--- config.mk ---
export PLATFORM = ihp-sg13g2
export DESIGN_NAME = mult_arbiter_flat
export DESIGN_NICKNAME = d
export VERILOG_FILES = /design/src/rtl/mult_arbiter_if.sv /design/src/rtl/mult_arbiter.sv /design/src/flat_wrapper.sv
export SDC_FILE = /design/constraint.sdc
export NUM_CORES = 1
export LEC_CHECK = 0
export BUFFER_PORTS_ARGS = -buffer_cell sg13g2_buf_4
export CAP_MARGIN = 20
export CORE_MARGIN = 20
export CORE_UTILIZATION = 49
export CTS_CLUSTER_SIZE = 7
export DETAILED_ROUTE_END_ITERATION = 10
export PLACE_DENSITY = 0.86
export SYNTH_ARGS = -nofsm -noshare
export SYNTH_HDL_FRONTEND = slang
export SYNTH_SLANG_ARGS = --single-unit
--- constraint.sdc ---
create_clock -name clk -period 1.82 [get_ports clk]
set_clock_uncertainty 0.05 [all_clocks]
set_input_delay 0 -clock clk [delete_from_list [all_inputs] [get_ports clk]]
set_output_delay 0 -clock clk [all_outputs]
set_load 0.01 [all_outputs]
--- src/rtl/mult_arbiter_if.sv ---
// Requester, multiplier and result signals of mult_arbiter.
// The arbiter uses the slave view; the surrounding datapath uses the master view.
interface mult_arbiter_if #(
   parameter int unsigned N_REQ = 4,
   parameter int unsigned WIDTH = 27
);
   logic [N_REQ-1:0]       req_valid;
   logic [N_REQ*WIDTH-1:0] req_a;
   logic [N_REQ*WIDTH-1:0] req_b;
   logic [N_REQ-1:0]       req_ready;
   logic [WIDTH-1:0]       mult_dataa;
   logic [WIDTH-1:0]       mult_datab;
   logic [2*WIDTH-1:0]     mult_result;
   logic [N_REQ-1:0]       res_valid;
   logic [2*WIDTH-1:0]     res_data;
   logic                   busy;

   modport slave (
      input  req_valid, req_a, req_b, mult_result,
      output req_ready, mult_dataa, mult_datab, res_valid, res_data, busy
   );

   modport master (
      output req_valid, req_a, req_b, mult_result,
      input  req_ready, mult_dataa, mult_datab, res_valid, res_data, busy
   );
endinterface

--- src/rtl/mult_arbiter.sv ---
// Round-robin sharing of one pipelined signed multiplier among N_REQ requesters.
// A tag pipeline rides alongside the multiplier so each product returns to its issuer.
module mult_arbiter #(
   parameter int unsigned N_REQ   = 4,
   parameter int unsigned WIDTH   = 27,
   parameter int unsigned LATENCY = 4
) (
   input logic           clk,
   input logic           reset_n,
   mult_arbiter_if.slave bus
);
   localparam int unsigned IDX_W = (N_REQ > 1) ? $clog2(N_REQ) : 1;
   localparam int unsigned PW    = 2 * WIDTH;
   localparam int unsigned NSTG  = LATENCY + 1;

   logic [IDX_W-1:0]           ptr_q, ptr_d;
   logic [WIDTH-1:0]           dataa_q, dataa_d;
   logic [WIDTH-1:0]           datab_q, datab_d;
   logic [NSTG-1:0]            tag_vld_q, tag_vld_d;
   logic [NSTG-1:0][IDX_W-1:0] tag_idx_q, tag_idx_d;
   logic [N_REQ-1:0]           res_valid_q, res_valid_d;
   logic [PW-1:0]              res_data_q, res_data_d;

   logic [N_REQ-1:0]           gnt_c;
   logic [IDX_W-1:0]           gnt_idx_c;
   logic [IDX_W-1:0]           scan_idx_c;
   logic                       gnt_any_c;

   // First valid requester at or after ptr wins; nothing is granted while in reset.
   always_comb begin
      gnt_c      = '0;
      gnt_idx_c  = '0;
      scan_idx_c = '0;
      gnt_any_c  = 1'b0;
      for (int unsigned k = 0; k < N_REQ; k++) begin
         scan_idx_c = IDX_W'((32'(ptr_q) + k) % N_REQ);
         if (reset_n && !gnt_any_c && bus.req_valid[scan_idx_c]) begin
            gnt_c[scan_idx_c] = 1'b1;
            gnt_idx_c         = scan_idx_c;
            gnt_any_c         = 1'b1;
         end
      end
   end

   // Issue, tag shift and result capture; the tag shifts every cycle, no stall.
   always_comb begin
      ptr_d       = ptr_q;
      dataa_d     = dataa_q;
      datab_d     = datab_q;
      tag_vld_d   = {tag_vld_q[NSTG-2:0], gnt_any_c};
      tag_idx_d   = {tag_idx_q[NSTG-2:0], gnt_idx_c};
      res_valid_d = '0;
      res_data_d  = res_data_q;

      if (gnt_any_c) begin
         ptr_d   = (gnt_idx_c == IDX_W'(N_REQ - 1)) ? '0 : gnt_idx_c + 1'b1;
         dataa_d = bus.req_a[32'(gnt_idx_c) * WIDTH +: WIDTH];
         datab_d = bus.req_b[32'(gnt_idx_c) * WIDTH +: WIDTH];
      end

      if (tag_vld_q[NSTG-1]) begin
         res_valid_d[tag_idx_q[NSTG-1]] = 1'b1;
         res_data_d                     = bus.mult_result;
      end
   end

   always_ff @(posedge clk) begin
      if (!reset_n) begin
         ptr_q       <= '0;
         dataa_q     <= '0;
         datab_q     <= '0;
         tag_vld_q   <= '0;
         tag_idx_q   <= '0;
         res_valid_q <= '0;
         res_data_q  <= '0;
      end else begin
         ptr_q       <= ptr_d;
         dataa_q     <= dataa_d;
         datab_q     <= datab_d;
         tag_vld_q   <= tag_vld_d;
         tag_idx_q   <= tag_idx_d;
         res_valid_q <= res_valid_d;
         res_data_q  <= res_data_d;
      end
   end

   assign bus.req_ready  = gnt_c;
   assign bus.mult_dataa = dataa_q;
   assign bus.mult_datab = datab_q;
   assign bus.res_valid  = res_valid_q;
   assign bus.res_data   = res_data_q;
   assign bus.busy       = (|tag_vld_q) | (|res_valid_q);
endmodule

--- src/flat_wrapper.sv ---
// flat-port wrapper written by rule: the top's interface ports become plain ports
module mult_arbiter_flat 
#(
   parameter int unsigned N_REQ   = 4,
   parameter int unsigned WIDTH   = 27,
   parameter int unsigned LATENCY = 4
)
  (clk, reset_n, bus_req_valid, bus_req_a, bus_req_b, bus_mult_result, bus_req_ready, bus_mult_dataa, bus_mult_datab, bus_res_valid, bus_res_data, bus_busy);
  mult_arbiter_if #(.N_REQ(N_REQ), .WIDTH(WIDTH)) bus_i ();
  input logic clk;
  input logic reset_n;
  input wire logic [$bits(bus_i.req_valid)-1:0] bus_req_valid;
  input wire logic [$bits(bus_i.req_a)-1:0] bus_req_a;
  input wire logic [$bits(bus_i.req_b)-1:0] bus_req_b;
  input wire logic [$bits(bus_i.mult_result)-1:0] bus_mult_result;
  output wire logic [$bits(bus_i.req_ready)-1:0] bus_req_ready;
  output wire logic [$bits(bus_i.mult_dataa)-1:0] bus_mult_dataa;
  output wire logic [$bits(bus_i.mult_datab)-1:0] bus_mult_datab;
  output wire logic [$bits(bus_i.res_valid)-1:0] bus_res_valid;
  output wire logic [$bits(bus_i.res_data)-1:0] bus_res_data;
  output wire logic [$bits(bus_i.busy)-1:0] bus_busy;
  assign bus_i.req_valid = bus_req_valid;
  assign bus_i.req_a = bus_req_a;
  assign bus_i.req_b = bus_req_b;
  assign bus_i.mult_result = bus_mult_result;
  assign bus_req_ready = bus_i.req_ready;
  assign bus_mult_dataa = bus_i.mult_dataa;
  assign bus_mult_datab = bus_i.mult_datab;
  assign bus_res_valid = bus_i.res_valid;
  assign bus_res_data = bus_i.res_data;
  assign bus_busy = bus_i.busy;
  mult_arbiter #(.N_REQ(N_REQ), .WIDTH(WIDTH), .LATENCY(LATENCY)) u_core (.clk(clk), .reset_n(reset_n), .bus(bus_i));
endmodule
==> results.py, run 1 <==
metrics = {
    "run_status": {
        "status": "stopped before the end",
        "haltStage": "5_1_grt",
        "stop_error": "[ERROR DPL-0033] detailed placement checks failed during check placement.",
    },
    "global_routing": {
        "grt_max_degree": 17,
        "antenna_found_initial": 0,
    },
    "floorplanning": {
        "num_io_pins": 393,
        "row_count": 43,
        "start_util_pct": 50.7,
        "die_y_um": 208,
        "die_w_um": 208,
    },
    "clock_network": {
        "cts_buffer_depth": 3,
        "cts_made_buffers": 49,
        "htreeDepth": 5,
        "clock-sinks": 129,
        "cts_root_buffer": "buf_8",
    },
    "logic_synthesis": {
        "syn-instance-count": 797,
        "synthSimpleGateAreaFrac_pct": 19.8,
        "yosysTopAreaCellShare_pct": 45.8,
        "synth-seq-area-share_pct": 45.8,
        "muxShareOfSynthArea_pct": 8.05,
        "synth_compound_area_share_pct": 16.6,
        "synth_xor_area_share_pct": 0,
        "synth_cell_types": 32,
        "synth_comb_area_leader": "simple AND/OR/NAND/NOR gates",
        "synth_area_leaders": "dfrbpq_1 (46%), a221oi_1 (12%), mux2_1 (7.8%)",
        "netlist_area_mm2": 0.0138,
        "yosys.area.top_type": "dfrbpq_1",
        "synth_area_per_cell_um2": 17.3,
        "yosys_warnings": 1,
        "synth_seq_cells": 129,
        "synth-main-ff-cell": "dfrbpq_1",
    },
    "placed_design": {
        "dp_hpwl_um": 34500,
        "place.gp.congestion": 0.659,
        "numPlacedInstances": 1358,
        "portBuffers": 392,
    },
    "sta": {
        "worstEndpointGrtRepair": "u_core.bus.mult_dataa[8]$_SDFFE_PN0P_/D",
        "worst-ep-kind": "sequential cell input",
    },
}
## repair_timing
action                                 4_1_cts
setup buffers                                7
setup endpoints to repair                    2
pin swaps                                    2
resized for setup                            7
hold buffers                               274
endpoints found under the hold margin      115
## cell usage after synthesis (11+ instances only)
| library cell | number |
|---|---|
| a21oi_1 | 60 |
| buf_8 | 22 |
| inv_1 | 11 |
| nand2b_1 | 57 |
| buf_1 | 26 |
| buf_2 | 15 |
| nand2_1 | 118 |
| mux2_1 | 59 |
| and2_1 | 15 |
| nor2b_1 | 54 |
| dfrbpq_1 | 129 |
| buf_4 | 11 |
| a221oi_1 | 110 |
| nor2_1 | 59 |
## stage by stage
step | setup slack [ns] | area [um2] | hold WS, ns
2_1_floorplan | 0.314 | 14700 | 0.0558
3_3_place_gp | 0.0472 | 20200 | 0.123
3_5_place_dp | -0.0205 | 20200 | 0.131
4_1_cts | 0.00498 | 26300 | 0.121
## cells by family after synthesis
| group | after synthesis |
|---|---|
| AOI/OAI and AO/OA | 184 |
| buffers and inverters | 91 |
| DFF | 129 |
| muxes | 61 |
| other | 1 |
| and+or+nand+nor | 331 |
==> inputs of run 2 (changes only) <==
--- a/config.mk
+++ b/config.mk
@@ -8,10 +8,9 @@
 export BUFFER_PORTS_ARGS = -buffer_cell sg13g2_buf_4
 export CAP_MARGIN = 20
 export CORE_MARGIN = 20
-export CORE_UTILIZATION = 49
-export CTS_CLUSTER_SIZE = 7
+export CORE_UTILIZATION = 35
 export DETAILED_ROUTE_END_ITERATION = 10
-export PLACE_DENSITY = 0.86
+export PLACE_DENSITY_LB_ADDON = 0.15
 export SYNTH_ARGS = -nofsm -noshare
 export SYNTH_HDL_FRONTEND = slang
 export SYNTH_SLANG_ARGS = --single-unit
==> run 2 against run 1 <==
Net effect:
- the flow now finishes, with violations (max-fanout violations)
- synthesized area did not move
- synthesized cell count did not move
==> results.py, run 2 <==
metrics = {
    "cells_and_area": {
        "multi_input_area_mm2": 0.00621,
        "nets": 1990,
        "fillers": 1570,
        "stdcell_count": 1713,
        "largest_reg_flops": 54,
        "area.growth.synth_to_final_pct": 95.8,
        "final_util_pct": 70.7,
        "antenna_cells": 0,
        "regArea_mm2": 0.00632,
        "layout_common_cells": "buf_4 (409), dlygate4sd3_1 (273), tiehi (129)",
        "layout_commonest_cell": "buf_4",
        "drive_above_1_share_pct": 31.5,
    },
    "clock_network": {
        "cts_root_buffer": "buf_8",
        "cts_tree": "built",
        "cts_made_buffers": 49,
        "clk_pin_slew_worst_paths_ns": 0.03,
        "clk_latency_ns": 0.36,
        "cts_buffer_depth": 3,
        "htreeDepth": 5,
        "clock-sinks": 129,
    },
    "sta": {
        "period_share_pct": 97.9,
        "grt_setup_unrepaired": "true",
        "worstMarginPinSlew_ns": 0.244,
        "drv_fanout": 1,
        "clock.fmax_mhz": 561,
        "report.final.slew_viol_count": 0,
        "setup-tns-final_ns": 0,
        "setup_violations": 0,
        "slew_headroom_pct": 90.3,
        "finalCriticalPeriod_ns": 1.78,
        "hold_viol_final": 0,
    },
    "global_routing": {
        "grt_pass1_wl_um": 75400,
        "antenna_found_initial": 0,
        "grt_max_degree": 17,
        "groute.usage.overall_pct": 11.6,
        "grt-ovfl-total": 0,
        "grt_pass1_vias": 9844,
    },
    "setup_path": {
        "crit_path_start": "u_core.ptr_q[1]$_SDFFE_PN0P_",
        "r2r-end": "u_core.bus.mult_dataa[26]$_SDFFE_PN0P_",
        "worstPathRequired_ns": 2.00,
        "critPathLaunchType": "flip-flop",
        "cp-end-kind": "flip-flop",
        "worstPathArrival_ns": 1.96,
        "r2r_slack_ns": 0.04,
        "reg2reg_from": "u_core.ptr_q[1]$_SDFFE_PN0P_",
        "crit_fanout": 6,
        "path_class": "reg2reg",
        "r2r_cells": 10,
    },
    "run_status": {
        "status": "complete, but fails checks",
        "violations": "max-fanout violations",
    },
    "min_path": {
        "hold_path_class": "in2reg",
        "min_from": "bus_mult_result[1]",
        "min_delay_path_depth": 4,
        "hold-path-endpoint": "u_core.bus.res_data[1]$_SDFFE_PN0P_",
    },
    "logic_synthesis": {
        "synth-main-ff-cell": "dfrbpq_1",
        "synth.most_common_cell": "dfrbpq_1",
        "synth_seq_cells": 129,
        "synth_cell_types": 32,
        "synth-seq-area-share_pct": 45.8,
        "synth_top_cells_by_count": "dfrbpq_1 (129), nand2_1 (118), a221oi_1 (110), a21oi_1 (60)",
        "syn-instance-count": 797,
        "yosys_warnings": 1,
        "yosysTopAreaCellShare_pct": 45.8,
        "yosys.area.top_type": "dfrbpq_1",
        "synth_area_per_cell_um2": 17.3,
        "netlist_area_mm2": 0.0138,
        "synth_area_leaders": "dfrbpq_1 (46%), a221oi_1 (12%), mux2_1 (7.8%)",
    },
    "pwr": {
        "power_density_mw_per_mm2": 469,
        "ir_worst_vdd_uv": 10500,
        "p_leak_nw": 1030,
    },
    "route": {
        "routedWlPerCell_um": 30.9,
        "routed_wl_um": 53000,
        "drc_errors": 0,
        "vias": 9529,
        "drt_pass1_iterations": 5,
        "vias_per_cell": 5.56,
        "antenna_left": 0,
        "drt_iter0_drc": 683,
    },
    "placed_design": {
        "place.gp.congestion": 0.640,
        "dp_hpwl_um": 34900,
        "numPlacedInstances": 1365,
        "portBuffers": 392,
    },
    "floorplanning": {
        "die-area_mm2": 0.0569,
        "start_util_pct": 36.1,
        "die_y_um": 239,
        "die_w_um": 239,
        "core_area_mm2": 0.0382,
        "num_io_pins": 393,
        "well_tap_count": 0,
        "row_count": 51,
    },
    "flow_run": {
        "cap_violations": 0,
    },
}
## run 2: cell counts after synthesis
No cell type changed its count.
## run 2: layout make-up
type | instances | area share, %
sequential | 129 | 23.4
timing repair buffer | 818 | 44.3
multi-input combinational | 576 | 23.0
inverter | 11 | 0.228
clock inverter | 1 | 0.0202
tie | 129 | 3.47
clock buffer | 49 | 5.57
## run 2: repair_timing
item | in CTS | in global routing
pin swaps | 4 | 20
endpoints found under the setup margin | 1 | 54
setup buffers | 7 | 19
endpoints found under the hold margin | 126 | 0
hold buffers | 273 | 0
resized for setup | 8 | 86
## run 2: stage by stage
step / worst slack, ns / cell area (um2) / hold slack, ns / power (mW)
6_report: 0.0382 / 27000 / 0.141 / 12.7
5_1_grt: -0.0654 / 27000 / 0.107 / 13.2
4_1_cts: 0.000184 / 26400 / 0.109 / 12.2
3_5_place_dp: 0.0226 / 20400 / 0.131 / 8.08
3_3_place_gp: 0.0829 / 20400 / 0.125 / 8.06
2_1_floorplan: 0.314 / 14700 / 0.0558 / 6.67
## run 2: worst max path at each step
stage,to,slack (ns),cells past startpoint
after floorplan,u_core.bus.mult_dataa[6]$_SDFFE_PN0P_,0.31,12
after global placement,u_core.bus.mult_dataa[14]$_SDFFE_PN0P_,0.08,10
after detailed placement,u_core.bus.mult_dataa[21]$_SDFFE_PN0P_,0.02,10
after CTS,bus_req_ready[3],0.0002,10
after global routing,bus_req_ready[3],-0.07,11
final,u_core.bus.mult_dataa[26]$_SDFFE_PN0P_,0.04,10
## run 2: metal layers
| layer | wire [um] | track usage, % | part of all wire [%] |
|---|---|---|---|
| Metal3 | 23300 | 18.7 | 44 |
| Metal2 | 26400 | 27.7 | 50 |
| Metal5 | 10 | 0 | 0.019 |
| Metal4 | 3380 | 1.22 | 6.4 |
## run 2: cells by family after synthesis
family / synth area share (%)
AO/OA/AOI/OAI: 16.6
buffers and inverters: 9.68
flip-flops: 45.8
multiplexers: 8.05
other: 0.0526
AND/OR/NAND/NOR: 19.8
## run 2: where the power goes
part	total, mW	switching (mW)	internal (mW)
Clock	3.70	1.10	2.60
Combinational	3.95	1.65	2.30
Sequential	5.02	0.354	4.67
Total	12.7	3.10	9.57
## run 2: critical path, cell delays in order, from the launching register on
cell      delay [ns]
dfrbpq_2        0.21
mux2_2          0.19
and2_2          0.14
o21ai_1         0.06
a221oi_1        0.20
buf_4           0.18
buf_2           0.10
buf_1           0.17
mux2_1          0.22
nor2_1          0.07
a221oi_1        0.05
(Power assumes the default switching activity.)
==> inputs of run 3 (changes only) <==
==> constraint.sdc (replaced) <==
create_clock -name clk -period 1.82 [get_ports clk]
set_clock_uncertainty 0.05 [all_clocks]
set_input_delay 0.273 -clock clk [delete_from_list [all_inputs] [get_ports clk]]
set_output_delay 0.273 -clock clk [all_outputs]
set_load 0.05 [all_outputs]
==> run 3 against run 2 <==
Net effect:
- the run ends with max-fanout violations, negative setup slack unresolved
- combinational power grew 4%
- via count is 19% lower
- final area is 16% lower
- utilization shrank 11 points
- sequential power about the same
- worst setup slack got worse by 0.17 ns
- register-to-register slack about the same
==> results.py, run 3 (synthesis gave the netlist of run 2 again) <==
metrics = {
    "route": {
        "antenna_left": 0,
        "vias": 7730,
        "drt_iter0_drc": 442,
        "drt_pass1_iterations": 4,
        "vias_per_cell": 5.26,
        "drc_errors": 0,
        "routed_wl_um": 42300,
        "routedWlPerCell_um": 28.8,
    },
    "setup_path": {
        "worstPathRequired_ns": 1.50,
        "critical_path.top_delay_family": "compound AO/OA/AOI/OAI gates",
        "cp-end-kind": "output port",
        "crit_buf_inv": 3,
        "worstPathArrival_ns": 1.63,
        "path_class": "reg2out",
        "r2r_cells": 13,
        "crit_fanout": 5,
        "r2r_slack_ns": 0.04,
        "path_cells": "mux2_2, buf_8, nor3_2, o21ai_1, buf_1, o21ai_1, a21o_1, buf_8",
        "r2r-end": "u_core.bus.mult_dataa[26]$_SDFFE_PN0P_",
        "reg2reg_from": "u_core.ptr_q[1]$_SDFFE_PN0P_",
        "critPathLaunchType": "flip-flop",
        "slowest_delay_ns": 0.21,
        "crit_path_top_delay_cell": "dfrbpq_2",
    },
    "clock_network": {
        "cts_root_buffer": "buf_8",
        "cts_made_buffers": 49,
        "cts_tree": "built",
        "htreeDepth": 5,
        "clock-sinks": 129,
        "clk_latency_ns": 0.37,
        "clk_pin_slew_worst_paths_ns": 0.02,
        "cts_buffer_depth": 3,
    },
    "cells_and_area": {
        "layout_commonest_cell": "buf_4",
        "layout_common_cells": "buf_4 (411), tiehi (129), dfrbpq_1 (127)",
        "largest_reg_flops": 54,
        "area.growth.synth_to_final_pct": 65.1,
        "final_util_pct": 59.6,
        "fillers": 2017,
        "antenna_cells": 0,
        "drive_above_1_share_pct": 35.7,
        "nets": 1746,
    },
    "global_routing": {
        "grt-ovfl-total": 0,
        "antenna_found_initial": 0,
        "grt_pass1_vias": 8355,
        "groute.usage.overall_pct": 9.68,
        "grt_max_degree": 17,
        "grt_pass1_wl_um": 62100,
    },
    "placed_design": {
        "place.gp.congestion": 0.646,
        "portBuffers": 392,
        "dp_hpwl_um": 34800,
    },
    "sta": {
        "period_share_pct": 107,
        "setup_violations": 4,
        "slew_headroom_pct": 90.8,
        "finalCriticalPeriod_ns": 1.95,
        "fin_ws_ns": -0.133,
        "worstMarginPinSlew_ns": 0.232,
        "report.final.slew_viol_count": 0,
        "hold_viol_final": 0,
        "clock.fmax_mhz": 512,
        "whs_ns": 0.0299,
        "drv_fanout": 1,
        "grt_setup_unrepaired": "true",
    },
    "floorplanning": {
        "start_util_pct": 36.1,
        "well_tap_count": 0,
        "die_y_um": 239,
        "row_count": 51,
        "core_area_mm2": 0.0382,
        "num_io_pins": 393,
        "die_w_um": 239,
        "die-area_mm2": 0.0569,
    },
    "run_status": {
        "status": "complete, but fails checks",
        "violations": "max-fanout violations, negative setup slack",
    },
    "pwr": {
        "power_density_mw_per_mm2": 560,
        "p_leak_nw": 1170,
        "ir_worst_vdd_uv": 23200,
    },
    "flow_run": {
        "cap_violations": 0,
    },
    "min_path": {
        "min_delay_path_depth": 3,
        "min_from": "bus_mult_result[50]",
        "hold_path_class": "in2reg",
        "hold-path-endpoint": "u_core.bus.res_data[50]$_SDFFE_PN0P_",
    },
}
## run 3: worst max-delay path by stage
stage | start | endpoint | depth (start not counted)
global placement | bus_req_valid[0] | u_core.bus.mult_dataa[26]$_SDFFE_PN0P_ | 12
CTS | u_core.ptr_q[0]$_SDFFE_PN0P_ | bus_req_ready[2] | 8
finish | u_core.ptr_q[1]$_SDFFE_PN0P_ | bus_req_ready[1] | 8
detailed placement | bus_req_valid[1] | u_core.bus.mult_dataa[13]$_SDFFE_PN0P_ | 11
floorplan | bus_req_valid[0] | bus_req_ready[3] | 10
global route | u_core.ptr_q[1]$_SDFFE_PN0P_ | bus_req_ready[3] | 9
## run 3: final cells by class
cell class	instances	area [um2]	area share [%]
clock buffer	49	1500	6.60
sequential	129	6320	27.7
tie	129	936	4.11
timing repair buffer	574	7770	34.1
inverter	11	61.7	0.271
multi-input combinational	576	6190	27.1
clock inverter	1	5.44	0.0239
## run 3: power by group
part | total [mW] | internal (mW) | switching [mW]
Combinational | 4.09 | 1.88 | 2.21
Clock | 3.68 | 2.60 | 1.07
Sequential | 5.00 | 4.67 | 0.332
## run 3: per-stage QoR
stage / instances / instance area (um2) / TNS, ns / total power [mW] / setup slack [ns]
after floorplan: 925 / 14700 / 0 / 7.47 / 0.00747
after global placement: 1369 / 20400 / -0.401 / 8.90 / -0.0326
after detailed placement: 1369 / 20400 / -1.30 / 8.94 / -0.0778
after CTS: 1435 / 22200 / -0.365 / 12.7 / -0.102
after global routing: 1469 / 22800 / -3.20 / 13.3 / -0.231
final: 1469 / 22800 / -0.482 / 12.8 / -0.133
## run 3: routing by layer
layer	vias up	GRT usage (%)	wire length (um)
Metal1	4172	-	-
Metal2	3436	21.9	20500
Metal3	120	17.3	21000
Metal4	2	0	824
Metal5	-	0	6
## run 3: tightest hold or removal path, cell delays in order
cell and delay (ns):
buf_4 0.06, nand2_1 0.03, a21oi_1 0.05
## run 3: what timing repair did
action,CTS,global route
resized for setup,28,25
gates cloned,0,0
hold buffers,0,31
setup buffers,16,4
setup endpoints to repair,14,56
hold endpoints to repair,0,31
pin swaps,13,4
==> inputs of run 4 (changes only) <==
--- a/config.mk
+++ b/config.mk
@@ -7,6 +7,8 @@
 export LEC_CHECK = 0
 export BUFFER_PORTS_ARGS = -buffer_cell sg13g2_buf_4
 export CAP_MARGIN = 20
+export CELL_PAD_IN_SITES_DETAIL_PLACEMENT = 0
+export CELL_PAD_IN_SITES_GLOBAL_PLACEMENT = 1
 export CORE_MARGIN = 20
 export CORE_UTILIZATION = 35
 export DETAILED_ROUTE_END_ITERATION = 10
==> run 4 against run 3 <==
Net effect:
- critical path depth is the same
- the run still ends with max-fanout violations, negative setup slack unresolved
- critical path type unchanged
- die area stayed put
- non-clock buffer count fell by 30
- global-route usage is essentially flat
- first-iteration DRC count shrank 26%
- power is 0.27% higher
==> results.py, run 4 (synthesis gave the netlist of run 2 again) <==
metrics = {
    "flow_run": {
        "cap_violations": 0,
    },
    "route": {
        "metal2_length_um": 20200,
        "wl_metal3_um": 20800,
        "drt_pass1_iterations": 4,
        "drt_iter0_drc": 325,
        "wl_metal4_um": 843,
        "vias": 7702,
        "drc_errors": 0,
        "routed_wl_um": 41800,
        "antenna_left": 0,
        "routedWlPerCell_um": 29.1,
        "vias_per_cell": 5.35,
    },
    "pwr": {
        "pwr-share-clk_pct": 28.5,
        "swShare_pct": 28.1,
        "power_frac_comb_pct": 32.4,
        "p_leak_nw": 1180,
        "power_density_mw_per_mm2": 569,
        "seqPwrFrac_pct": 39.0,
        "switchingPower_mw": 3.60,
        "p_total_mw": 12.8,
        "p_int_mw": 9.21,
        "ir_worst_vdd_uv": 12300,
    },
    "setup_path": {
        "critPathLaunchType": "flip-flop",
        "r2r-end": "u_core.bus.mult_dataa[15]$_SDFFE_PN0P_",
        "crit_path_start": "u_core.ptr_q[1]$_SDFFE_PN0P_",
        "crit_end": "bus_req_ready[2]",
        "r2r_slack_ns": 0.06,
        "worstPathRequired_ns": 1.50,
        "path_class": "reg2out",
        "reg2reg_from": "u_core.ptr_q[1]$_SDFFE_PN0P_",
        "r2r_cells": 13,
        "crit_fanout": 5,
        "cp-end-kind": "output port",
        "worstPathArrival_ns": 1.57,
    },
    "cells_and_area": {
        "largest_reg_flops": 54,
        "nets": 1716,
        "antenna_cells": 0,
        "area.growth.synth_to_final_pct": 63.0,
        "final_util_pct": 58.9,
        "layout_common_cells": "buf_4 (408), tiehi (129), dfrbpq_1 (127)",
        "drive_above_1_share_pct": 37.7,
        "fillers": 2030,
        "layout_commonest_cell": "buf_4",
    },
    "run_status": {
        "status": "complete, but fails checks",
        "violations": "max-fanout violations, negative setup slack",
    },
    "global_routing": {
        "grt_pass1_vias": 8427,
        "grt_max_degree": 17,
        "antenna_found_initial": 0,
        "grt_pass1_wl_um": 61900,
        "grt-ovfl-total": 0,
        "groute.usage.overall_pct": 9.69,
    },
    "sta": {
        "setup_violations": 4,
        "clock.fmax_mhz": 528,
        "slew_headroom_pct": 91.2,
        "fin_ws_ns": -0.0723,
        "whs_ns": 0.0297,
        "drv_fanout": 1,
        "report.final.slew_viol_count": 0,
        "worstMarginPinSlew_ns": 0.220,
        "period_share_pct": 104,
        "hold_viol_final": 0,
        "grt_setup_unrepaired": "true",
        "setup-tns-final_ns": -0.265,
        "finalCriticalPeriod_ns": 1.89,
    },
    "min_path": {
        "hold_path_class": "in2reg",
        "min_from": "bus_mult_result[24]",
    },
    "clock_network": {
        "cts_root_buffer": "buf_8",
        "clk_latency_ns": 0.37,
        "clk_pin_slew_worst_paths_ns": 0.02,
        "cts_buffer_depth": 3,
        "cts_made_buffers": 49,
        "clock-sinks": 129,
        "cts_tree": "built",
        "htreeDepth": 5,
    },
    "floorplanning": {
        "row_count": 51,
        "core_area_mm2": 0.0382,
        "die_y_um": 239,
        "well_tap_count": 0,
        "die_w_um": 239,
        "start_util_pct": 36.1,
        "num_io_pins": 393,
        "die-area_mm2": 0.0569,
    },
    "placed_design": {
        "place.gp.congestion": 0.644,
        "portBuffers": 392,
        "dp_hpwl_um": 35500,
    },
}
## run 4: cell types whose count changed in the layout (fill, tap and decap cells not counted), sizes merged
cell,delta
buf,-1
dlygate4sd3,-29
## run 4: how the worst min path moves through the flow
stage / endpoint / depth (start not counted)
after detailed placement: u_core.tag_idx_q[9]$_SDFF_PN0_ / 1
after global routing: u_core.bus.res_data[31]$_SDFFE_PN0P_ / 3
after CTS: u_core.bus.res_data[27]$_SDFFE_PN0P_ / 3
after global placement: u_core.tag_idx_d[8]$_SDFF_PN0_ / 1
after floorplan: u_core.bus.res_valid[2]$_SDFF_PN0_ / 1
final: u_core.bus.res_data[24]$_SDFFE_PN0P_ / 3
## run 4: repair_timing
action                                  CTS  global route
hold endpoints to repair                  1             1
pin swaps                                 9            15
endpoints found under the setup margin   11            56
setup buffers                            12             3
hold buffers                              1             1
gates resized for setup                  29            44
## run 4: final cells by class
type | instances | area, um2 | share of cell area [%]
tie | 129 | 936 | 4.16
clock inverter | 1 | 5.44 | 0.0242
sequential | 129 | 6320 | 28.1
inverter | 11 | 63.5 | 0.282
clock buffer | 49 | 1500 | 6.69
multi-input combinational | 576 | 6200 | 27.6
timing repair buffer | 544 | 7460 | 33.2
## run 4: layer usage
metal / vias up / GRT usage [%] / part of all wire [%]
Metal4: 0 / 0.0912 / 2.0
Metal3: 110 / 17.3 / 50
Metal1: 4116 / - / -
Metal5: - / 0 / 0
Metal2: 3476 / 21.8 / 48
## run 4: worst max-delay path, stage by stage (launching register included)
cell and delay (ns):
dfrbpq_2 0.21, buf_2 0.11, mux2_1 0.20, mux2_1 0.13, o21ai_1 0.08, buf_1 0.12
o21ai_1 0.09, a21o_1 0.16, buf_8 0.10
## run 4: metrics by stage
step | setup slack [ns] | instance area (um2) | std cells
after floorplan | 0.00747 | 14700 | 925
after global placement | -0.00919 | 20500 | 1371
after detailed placement | -0.211 | 20500 | 1372
after CTS | -0.0794 | 22200 | 1435
after global routing | -0.198 | 22500 | 1439
final | -0.0723 | 22500 | 1439
## run 4: power groups by stage
stage,sequential [mW],combinational (mW),clock [mW]
4_1_cts,5.01,4.02,3.70
5_1_grt,5.06,4.42,3.85
6_report,5.00,4.15,3.65
2_1_floorplan,5.79,1.68,0
3_3_place_gp,5.03,3.91,0
3_5_place_dp,5.03,3.92,0
